File: src/rtl/puf_ctrl_pkg.sv
// ============================================================================
// puf_ctrl_pkg : shared FSM states and sizing helpers for the PUF sequencer
// Rev 1.0
// ============================================================================
`default_nettype none

package puf_ctrl_pkg;

    typedef enum logic [2:0] {
        ST_IDLE   = 3'd0,
        ST_ARM    = 3'd1,
        ST_RELAX  = 3'd2,
        ST_SAMPLE = 3'd3,
        ST_EMIT   = 3'd4
    } state_e;

    localparam int c_vote_count = 3;
    localparam int c_vote_w     = 2;

    function automatic int cnt_width(input int run_cycles, input int relax_cycles);
        int m;
        m = (run_cycles > relax_cycles) ? run_cycles : relax_cycles;
        return $clog2(m + 1);
    endfunction

endpackage

`default_nettype wire

File: src/rtl/puf_resp_packer.sv
// ============================================================================
// puf_resp_packer : LSB-first response packer holding a word for valid/ready
// Rev 1.0
// ============================================================================
`default_nettype none

module puf_resp_packer #(
    parameter int WORD_BITS = 32
) (
    input  logic                 clk,
    input  logic                 reset,
    input  logic                 clear_i,
    input  logic                 push_i,
    input  logic                 bit_i,
    input  logic                 emit_i,
    input  logic                 last_i,
    input  logic                 ready_i,
    output logic [WORD_BITS-1:0] resp_data_o,
    output logic                 resp_valid_o,
    output logic                 resp_last_o,
    output logic                 full_next_o
);

    logic [WORD_BITS-1:0] data_q, data_d;
    logic [WORD_BITS-1:0] pos_q, pos_d;
    logic                 valid_q, valid_d;
    logic                 last_q, last_d;

    // pos_q is a one-hot fill index; unwritten positions stay zero after clear
    always_comb begin
        data_d  = data_q;
        pos_d   = pos_q;
        valid_d = valid_q;
        last_d  = last_q;
        if (clear_i) begin
            data_d  = '0;
            pos_d   = WORD_BITS'(1);
            valid_d = 1'b0;
            last_d  = 1'b0;
        end else begin
            if (push_i) begin
                if (bit_i) begin
                    data_d = data_q | pos_q;
                end
                pos_d = pos_q << 1;
            end
            if (emit_i) begin
                valid_d = 1'b1;
                last_d  = last_i;
            end
            if (valid_q && ready_i) begin
                valid_d = 1'b0;
                last_d  = 1'b0;
            end
        end
    end

    always_ff @(posedge clk or posedge reset) begin
        if (reset) begin
            data_q  <= '0;
            pos_q   <= WORD_BITS'(1);
            valid_q <= 1'b0;
            last_q  <= 1'b0;
        end else begin
            data_q  <= data_d;
            pos_q   <= pos_d;
            valid_q <= valid_d;
            last_q  <= last_d;
        end
    end

    assign resp_data_o  = data_q;
    assign resp_valid_o = valid_q;
    assign resp_last_o  = last_q;
    assign full_next_o  = pos_q[WORD_BITS-1];

endmodule

`default_nettype wire

File: src/rtl/puf_challenge_sequencer.sv
// ============================================================================
// puf_challenge_sequencer : sweeps DelayPUF challenges and packs the responses
// Option macro PUF_MAJORITY_VOTE_EN : 2-of-3 vote per challenge.   Rev 1.0
// ============================================================================
`default_nettype none

module puf_challenge_sequencer
    import puf_ctrl_pkg::*;
#(
    parameter int PUF_LENGTH   = 8,
    parameter int WORD_BITS    = 32,
    parameter int RUN_CYCLES   = 10,
    parameter int RELAX_CYCLES = 10
) (
    input  logic                  clk,
    input  logic                  reset,
    input  logic                  start,
    input  logic                  abort,
    input  logic [PUF_LENGTH-1:0] first_chal,
    input  logic [PUF_LENGTH-1:0] last_chal,
    output logic [PUF_LENGTH-1:0] puf_challenge,
    output logic                  puf_run,
    input  logic                  puf_result,
    output logic [WORD_BITS-1:0]  resp_data,
    output logic                  resp_valid,
    input  logic                  resp_ready,
    output logic                  resp_last,
    output logic                  busy,
    output logic                  done
);

    localparam int                c_cnt_w      = cnt_width(RUN_CYCLES, RELAX_CYCLES);
    localparam logic [c_cnt_w-1:0] c_run_last   = c_cnt_w'(RUN_CYCLES - 1);
    localparam logic [c_cnt_w-1:0] c_relax_last = c_cnt_w'(RELAX_CYCLES - 1);

    state_e                  state_q, state_d;
    logic [c_cnt_w-1:0]      cnt_q, cnt_d;
    logic [PUF_LENGTH-1:0]   chal_q, chal_d;
    logic [PUF_LENGTH-1:0]   last_q, last_d;
    logic                    done_q, done_d;

    logic w_pk_clear, w_pk_push, w_pk_emit, w_pk_last, w_full_next;
    logic w_final_eval, w_sample_bit, w_is_last;

    assign w_is_last = (chal_q == last_q);

`ifdef PUF_MAJORITY_VOTE_EN
    logic [c_vote_w-1:0] vote_q;
    logic [c_vote_w-1:0] ones_q;
    logic [c_vote_w-1:0] w_ones_sum;

    assign w_ones_sum   = ones_q + c_vote_w'(puf_result);
    assign w_final_eval = (vote_q == c_vote_w'(c_vote_count - 1));
    assign w_sample_bit = (w_ones_sum >= c_vote_w'(2));

    always_ff @(posedge clk or posedge reset) begin
        if (reset) begin
            vote_q <= '0;
            ones_q <= '0;
        end else if (abort || state_q == ST_IDLE) begin
            vote_q <= '0;
            ones_q <= '0;
        end else if (state_q == ST_SAMPLE) begin
            if (w_final_eval) begin
                vote_q <= '0;
                ones_q <= '0;
            end else begin
                vote_q <= vote_q + c_vote_w'(1);
                ones_q <= w_ones_sum;
            end
        end
    end
`else
    assign w_final_eval = 1'b1;
    assign w_sample_bit = puf_result;
`endif

    always_comb begin
        state_d    = state_q;
        cnt_d      = cnt_q;
        chal_d     = chal_q;
        last_d     = last_q;
        done_d     = 1'b0;
        w_pk_clear = 1'b0;
        w_pk_push  = 1'b0;
        w_pk_emit  = 1'b0;
        w_pk_last  = 1'b0;
        case (state_q)
            ST_IDLE: begin
                if (start) begin
                    state_d    = ST_ARM;
                    chal_d     = first_chal;
                    last_d     = last_chal;
                    cnt_d      = '0;
                    w_pk_clear = 1'b1;
                end
            end
            ST_ARM: begin
                if (cnt_q == c_run_last) begin
                    cnt_d   = '0;
                    state_d = ST_RELAX;
                end else begin
                    cnt_d = cnt_q + c_cnt_w'(1);
                end
            end
            ST_RELAX: begin
                if (cnt_q == c_relax_last) begin
                    cnt_d   = '0;
                    state_d = ST_SAMPLE;
                end else begin
                    cnt_d = cnt_q + c_cnt_w'(1);
                end
            end
            ST_SAMPLE: begin
                state_d = ST_ARM;
                if (w_final_eval) begin
                    w_pk_push = 1'b1;
                    if (w_full_next || w_is_last) begin
                        w_pk_emit = 1'b1;
                        w_pk_last = w_is_last;
                        state_d   = ST_EMIT;
                    end else begin
                        chal_d = chal_q + PUF_LENGTH'(1);
                    end
                end
            end
            ST_EMIT: begin
                if (resp_valid && resp_ready) begin
                    if (resp_last) begin
                        state_d = ST_IDLE;
                        done_d  = 1'b1;
                    end else begin
                        chal_d     = chal_q + PUF_LENGTH'(1);
                        w_pk_clear = 1'b1;
                        state_d    = ST_ARM;
                    end
                end
            end
            default: state_d = ST_IDLE;
        endcase
        // abort overrides everything, including a same-cycle start or handshake
        if (abort) begin
            state_d    = ST_IDLE;
            cnt_d      = '0;
            done_d     = 1'b0;
            w_pk_clear = 1'b1;
            w_pk_push  = 1'b0;
            w_pk_emit  = 1'b0;
        end
    end

    always_ff @(posedge clk or posedge reset) begin
        if (reset) begin
            state_q <= ST_IDLE;
            cnt_q   <= '0;
            chal_q  <= '0;
            last_q  <= '0;
            done_q  <= 1'b0;
        end else begin
            state_q <= state_d;
            cnt_q   <= cnt_d;
            chal_q  <= chal_d;
            last_q  <= last_d;
            done_q  <= done_d;
        end
    end

    puf_resp_packer #(
        .WORD_BITS (WORD_BITS)
    ) u_packer (
        .clk          (clk),
        .reset        (reset),
        .clear_i      (w_pk_clear),
        .push_i       (w_pk_push),
        .bit_i        (w_sample_bit),
        .emit_i       (w_pk_emit),
        .last_i       (w_pk_last),
        .ready_i      (resp_ready),
        .resp_data_o  (resp_data),
        .resp_valid_o (resp_valid),
        .resp_last_o  (resp_last),
        .full_next_o  (w_full_next)
    );

    assign puf_challenge = chal_q;
    assign puf_run       = (state_q == ST_ARM);
    assign busy          = (state_q != ST_IDLE);
    assign done          = done_q;

endmodule

`default_nettype wire

File: config.mk
export PLATFORM = ihp-sg13g2
export DESIGN_NAME = puf_challenge_sequencer
export DESIGN_NICKNAME = d
export VERILOG_FILES = /design/src/rtl/puf_ctrl_pkg.sv /design/src/rtl/puf_resp_packer.sv /design/src/rtl/puf_challenge_sequencer.sv
export SDC_FILE = /design/constraint.sdc
export NUM_CORES = 1
export LEC_CHECK = 0
export ABC_AREA = 0
export BUFFER_PORTS_ARGS = -buffer_cell sg13g2_buf_4
export CORE_MARGIN = 35
export CORE_UTILIZATION = 45
export DETAILED_ROUTE_END_ITERATION = 10
export PLACE_DENSITY = 0.67
export SYNTH_ARGS = -nofsm -noshare
export SYNTH_HDL_FRONTEND = slang
export SYNTH_SLANG_ARGS = --single-unit
File: constraint.sdc
create_clock -name clk -period 5.1 [get_ports clk]
set_input_delay 1.02 -clock clk [delete_from_list [all_inputs] [get_ports clk]]
set_output_delay 1.02 -clock clk [all_outputs]
set_load 0.005 [all_outputs]
; ---- Word level (Yosys, flattened, before mapping)
; Cells that the tools add are included.
[totals]
ff_bits = 90
in_bits = 22
out_inout_bits = 45
wordCells = 85
[classes]
addsub = 2
eq_ne = 14
n_mux = 44
bitwise_logic = 1
reduce_logical = 15
[ops]
columns = op, count
row1 = 32-bit 2-to-1 mux, 5
row2 = 8-bit 2-to-1 mux, 4
row3 = 32-bit bitwise OR, 1
row4 = 8-bit one-hot mux with 3 select lines, 1
row5 = 1-bit 2-to-1 mux, 22
row6 = 3-bit 2-to-1 mux, 6
row7 = 3-bit one-hot mux with 5 select lines, 1
row8 = 4-bit 2-to-1 mux, 3
row9 = 3-bit nonzero test, 4
row10 = 3-bit != test (second input constant), 3
row11 = 8-bit by 1-bit adder with 8-bit output (second input constant), 1
row12 = 8-bit == test, 1
row13 = 2-bit != test (second input constant), 4
row14 = 4-bit one-hot mux with 2 select lines, 1
row15 = 3-bit by 2-bit == test with 1-bit output (second input constant), 2
row16 = 2-bit AND reduction, 3
row17 = 5-bit AND reduction, 1
row18 = 4-bit by 1-bit adder with 4-bit output (second input constant), 1
row19 = 4-bit == test (second input constant), 1
row20 = 4-bit AND reduction, 1
row21 = 2-bit nonzero test, 2
row22 = 3-bit by 1-bit == test with 1-bit output (second input constant), 1
row23 = 3-bit == test (second input constant), 1
row24 = 3-bit zero test, 1
row25 = other kinds (5), 5

; ---- Longest topological paths before layout
[logic_depth]
word_depth = 8
mapped_depth = 9

; ---- Cells and area by module
; From an unflattened synthesis, not the netlist that was laid out.
[unflattened]
hier_cells = 463
area_unflattened_um2 = 8084.7
[by_module_without_submodules]
columns = module, n_inst, cells_per_inst, area_per_inst_um2, seq_area_each_um2
row1 = puf_resp_packer, 1, 286, 5328.9, 3233.3
row2 = puf_challenge_sequencer, 1, 177, 2755.8, 1175.7

; ---- Least setup slack after synthesis
; OpenSTA, ideal clock, no wires.
[synth_timing]
path_type = in2reg
startpoint = in resp_ready
endpoint = reg chal_q[2] (netlist: puf_challenge[2])
setup_time_ns = 0.136
arrival_ns = 1.683
required_time_ns = 4.964
path_slack_ns = 3.281
stages = 6
cell_sequence = nand3_1 -> o21ai_1 -> and2_1 -> buf_2 -> nor3_1 -> nor4_2
[synth_between]
elab_chain_cells = 3
[synth_lines]
columns = element, line_no
row1 = start: declaration, puf_challenge_sequencer.sv:26  ; input logic resp_ready,
row2 = 1-bit logical AND, puf_challenge_sequencer.sv:128  ; if (resp_valid && resp_ready) begin
row3 = 2-bit != test (no source line), --
row4 = 5-bit AND reduction (no source line), --
row5 = end signal: assignment, puf_challenge_sequencer.sv:162  ; chal_q <= chal_d;
row6 = end: declaration, puf_challenge_sequencer.sv:38  ; logic [PUF_LENGTH-1:0] chal_q, chal_d;
; No other way between the ends.
; A chain may end at the register's enable or synchronous reset.

; ---- Final worst setup path
[layout_timing]
startpoint = in start
endpoint = reg u_packer.data_q[10] (netlist: u_packer.resp_data_o[10])
[layout_between]
elab_chain_cells = 5
elab_cells_between_ends = 7
cone_classes = mux (4) / reduce/logical (3)
[layout_lines]
columns = element, line_no
row1 = start: declaration, puf_challenge_sequencer.sv:17  ; input logic start,
row2 = 1-bit 2-to-1 mux (*), puf_challenge_sequencer.sv:90  ; if (start) begin
row3 = 1-bit one-hot mux with 2 select lines (*), puf_challenge_sequencer.sv:88  ; case (state_q)
row4 = 1-bit 2-to-1 mux (*), puf_challenge_sequencer.sv:142  ; if (abort) begin
row5 = 2-bit nonzero test (no source line), --
row6 = 2-bit AND reduction (no source line), --
row7 = end signal: assignment, puf_resp_packer.sv:65  ; data_q <= data_d;
row8 = end: declaration, puf_resp_packer.sv:24  ; logic [WORD_BITS-1:0] data_q, data_d;
; Mark *: on every way between the ends. The rest lies on a longest branch, timed or not.

==> impl_metrics.env <==
export IMPL_dieWidth_microns=200
export IMPL_critPathLaunch="start"
export IMPL_cp_end_kind="register"
export IMPL_cts_tree="built"
export IMPL_drt_wl_total_microns=14000
export IMPL_io_pins=67
export IMPL_nets=546
export IMPL_drt_iter0_drc=153
export IMPL_first_global_vias=3329
export IMPL_syn_inst=422
export IMPL_cts_setup_buffers=0
export IMPL_violations="max-fanout violations"
export IMPL_drtAntennaViolNets=0
export IMPL_yosysTopAreaCell="dfrbpq_1"
export IMPL_netlist_area_sq_mm=0.00757
export IMPL_ys_flop_type="dfrbpq_1"
export IMPL_synth_cell_types=33
export IMPL_required_ns=5.32
export IMPL_grt_pass1_wl_microns=21800
export IMPL_antenna_found_initial=0
export IMPL_synth_top_cell_area_share=0.582
export IMPL_firstDrtPassIters=4
export IMPL_synth_warnings=1
export IMPL_worstPathArrival_ns=2.37
export IMPL_dp_hpwl_microns=11100
export IMPL_min_from="u_packer.resp_data_o[21]$_DFFE_PP0P_"
export IMPL_power_switching_w=0.000237
export IMPL_leakage_nw=507
export IMPL_num_antenna_cells=0
export IMPL_dp_cells=505
export IMPL_finalWorstPathRequiredPeriod_ns=2.15
export IMPL_hp_class="register to register"
export IMPL_ys_top_cells_by_count="90 x dfrbpq_1, 79 x a21oi_1, 72 x nand2_1"
export IMPL_dieArea_sq_mm=0.0399
export IMPL_drive_gt1_frac=0.170
export IMPL_rsz0062_at_grt="false"
export IMPL_tapCellCount=0
export IMPL_gp_congestion=0.501
export IMPL_core_area_sq_mm=0.0162
export IMPL_fin_setup_tns_ns=0
export IMPL_synth_area_per_cell_sq_um=17.9
export IMPL_path_clk_slew_ns=0.03
export IMPL_vias_per_cell=5.97
export IMPL_start_util=0.468
export IMPL_chipHeight_microns=200
export IMPL_powerDensity_mw_per_mm2=169
export IMPL_synth_nets=444
export IMPL_p_seq_frac=0.661
export IMPL_synth_area_leaders="dfrbpq_1 58%, a21oi_1 9.5%, nand2_1 6.9%"
export IMPL_path_class="input port to register"
export IMPL_r2r_start="state_q[2]$_DFFE_PP0P_"
export IMPL_fill_cells=875
export IMPL_drc=0
export IMPL_hold_violations=0
export IMPL_wl_per_cell_microns=26.5
export IMPL_synthToLayoutAreaGrowth_pct=17.3
export IMPL_grt_overflow=0
export IMPL_synth_seq_cells=90
export IMPL_yosys_cell_count_top_type="dfrbpq_1"
export IMPL_clk_root_buffer_cell="buf_4"
export IMPL_grt_max_degree=17
export IMPL_gr_usage_all_layers=0.0483
export IMPL_drv_fanout=1
export IMPL_port_buffers=66
export IMPL_yosysSeqAreaShare=0.582
export IMPL_via_count=3152
export IMPL_hold_buffers=0
export IMPL_cts_resized=0
export IMPL_rows=33
export IMPL_cts_made_buffers=17
export IMPL_status="finished with violations"
export IMPL_comb_power_share=0.062
export IMPL_internal_power_w=0.00126
export IMPL_clk_latency_ns=0.34
export IMPL_setup_viol=0
export IMPL_swShare=0.158
export IMPL_worstPathMaxFanout=7
export IMPL_peakVddDrop_mv=1.30
export IMPL_htreeDepth=4
export IMPL_fin_skew_ns=0.00556
export IMPL_p_clk_frac=0.277
export IMPL_cts_max_path_buffers=2
export IMPL_cap_violations=0
export IMPL_startpoint_type="input port"
export IMPL_slew_headroom=0.870
export IMPL_finalNonFillerCells=528
export IMPL_clkSinkCount=90
export IMPL_period_share=0.422
export IMPL_maxSlewViolCount=0
export IMPL_max_freq_mhz=465
export IMPL_worst_slew_pin_slew_ns=0.327
-- layer usage --
| metal | wire [microns] | track usage | vias up |
|---|---|---|---|
| Metal1 | - | - | 1698 |
| Metal2 | 7690 | 0.120 | 1427 |
| Metal3 | 6160 | 0.0779 | 27 |
| Metal4 | 145 | 0 | 0 |
| Metal5 | 0 | 0 | - |
-- power groups by stage --
stage                     combinational (W)  sequential [W]  clock [W]
after floorplan                   0.0000642        0.000999          0
after global placement            0.0000921         0.00100          0
after detailed placement          0.0000943         0.00100          0
after CTS                         0.0000949        0.000990   0.000426
after global routing               0.000104        0.000992   0.000454
final                             0.0000930        0.000990   0.000415
-- placed cells by master, fill, tap and decap left out, drive strengths merged, types with 9 or more instances in the layout --
master,instances
buf,127
mux2,10
nand2,72
a21oi,80
o21ai,19
inv,20
nor2,46
xor2,9
dfrbpq,90
-- cell type report --
class / count / area (sq um) / share of cell area
clock buffer: 17 / 392 / 0.0441
inverter: 14 / 81.6 / 0.00919
multi-input combinational: 291 / 2690 / 0.303
sequential: 90 / 4410 / 0.496
clock inverter: 6 / 32.7 / 0.00368
timing repair buffer: 110 / 1280 / 0.144
-- through the flow --
stage	power (W)	utilization	hold slack (ns)	worst slack (ns)	instance area [sq um]
after floorplan	0.00106	-	0.269	2.32	7570
after global placement	0.00109	0.523	0.276	2.68	8460
after detailed placement	0.00110	0.523	0.280	2.61	8460
after CTS	0.00151	0.549	0.290	2.98	8880
after global routing	0.00155	0.549	0.301	2.85	8880
final	0.00150	0.549	0.285	2.95	8880
-- flip-flops by register name, summed over array words and instances, names as in the netlist --
register / flops
u_packer.pos_q: 32
u_packer.resp_data_o: 32
last_q: 8
puf_challenge: 8
cnt_q: 4
state_q: 3
done: 1
u_packer.resp_last_o: 1
u_packer.resp_valid_o: 1
-- final timing paths --
| path | end | slack [ns] | depth (start not counted) |
|---|---|---|---|
| worst max-delay path | u_packer.resp_data_o[10]$_DFFE_PP0P_ | 2.95 | 10 |
| worst min-delay path | u_packer.resp_data_o[21]$_DFFE_PP0P_ | 0.29 | 2 |
| worst max register to register | puf_challenge[2]$_DFFE_PP0P_ | 3.41 | 8 |
| worst min register to register | u_packer.resp_data_o[21]$_DFFE_PP0P_ | 0.29 | 2 |
| max in group asynchronous | u_packer.resp_data_o[15]$_DFFE_PP0P_ | 3.32 | 6 |
| min in group asynchronous | u_packer.pos_q[20]$_DFFE_PP0P_ | 0.96 | 2 |
-- cell families (layout without fill, tap and decap cells) --
| kind of cell | count (synthesis) | count (layout) | share of synthesized area |
|---|---|---|---|
| AOI/OAI and AO/OA | 110 | 110 | 0.137 |
| xor gates and xnor gates | 11 | 11 | 0.0211 |
| buffers and inverters | 41 | 147 | 0.0628 |
| DFF | 90 | 90 | 0.582 |
| muxes | 10 | 10 | 0.0240 |
| and+or+nand+nor | 160 | 160 | 0.173 |
-- worst max-delay path, stage by stage --
cell and delay [ns]:
buf_4 0.07, nand2b_1 0.10, nor2_2 0.18, or2_1 0.18, or2_1 0.15, buf_1 0.15, buf_1 0.17, buf_1 0.15
buf_1 0.14, nor2_1 0.06
(Power assumes the default switching activity.)
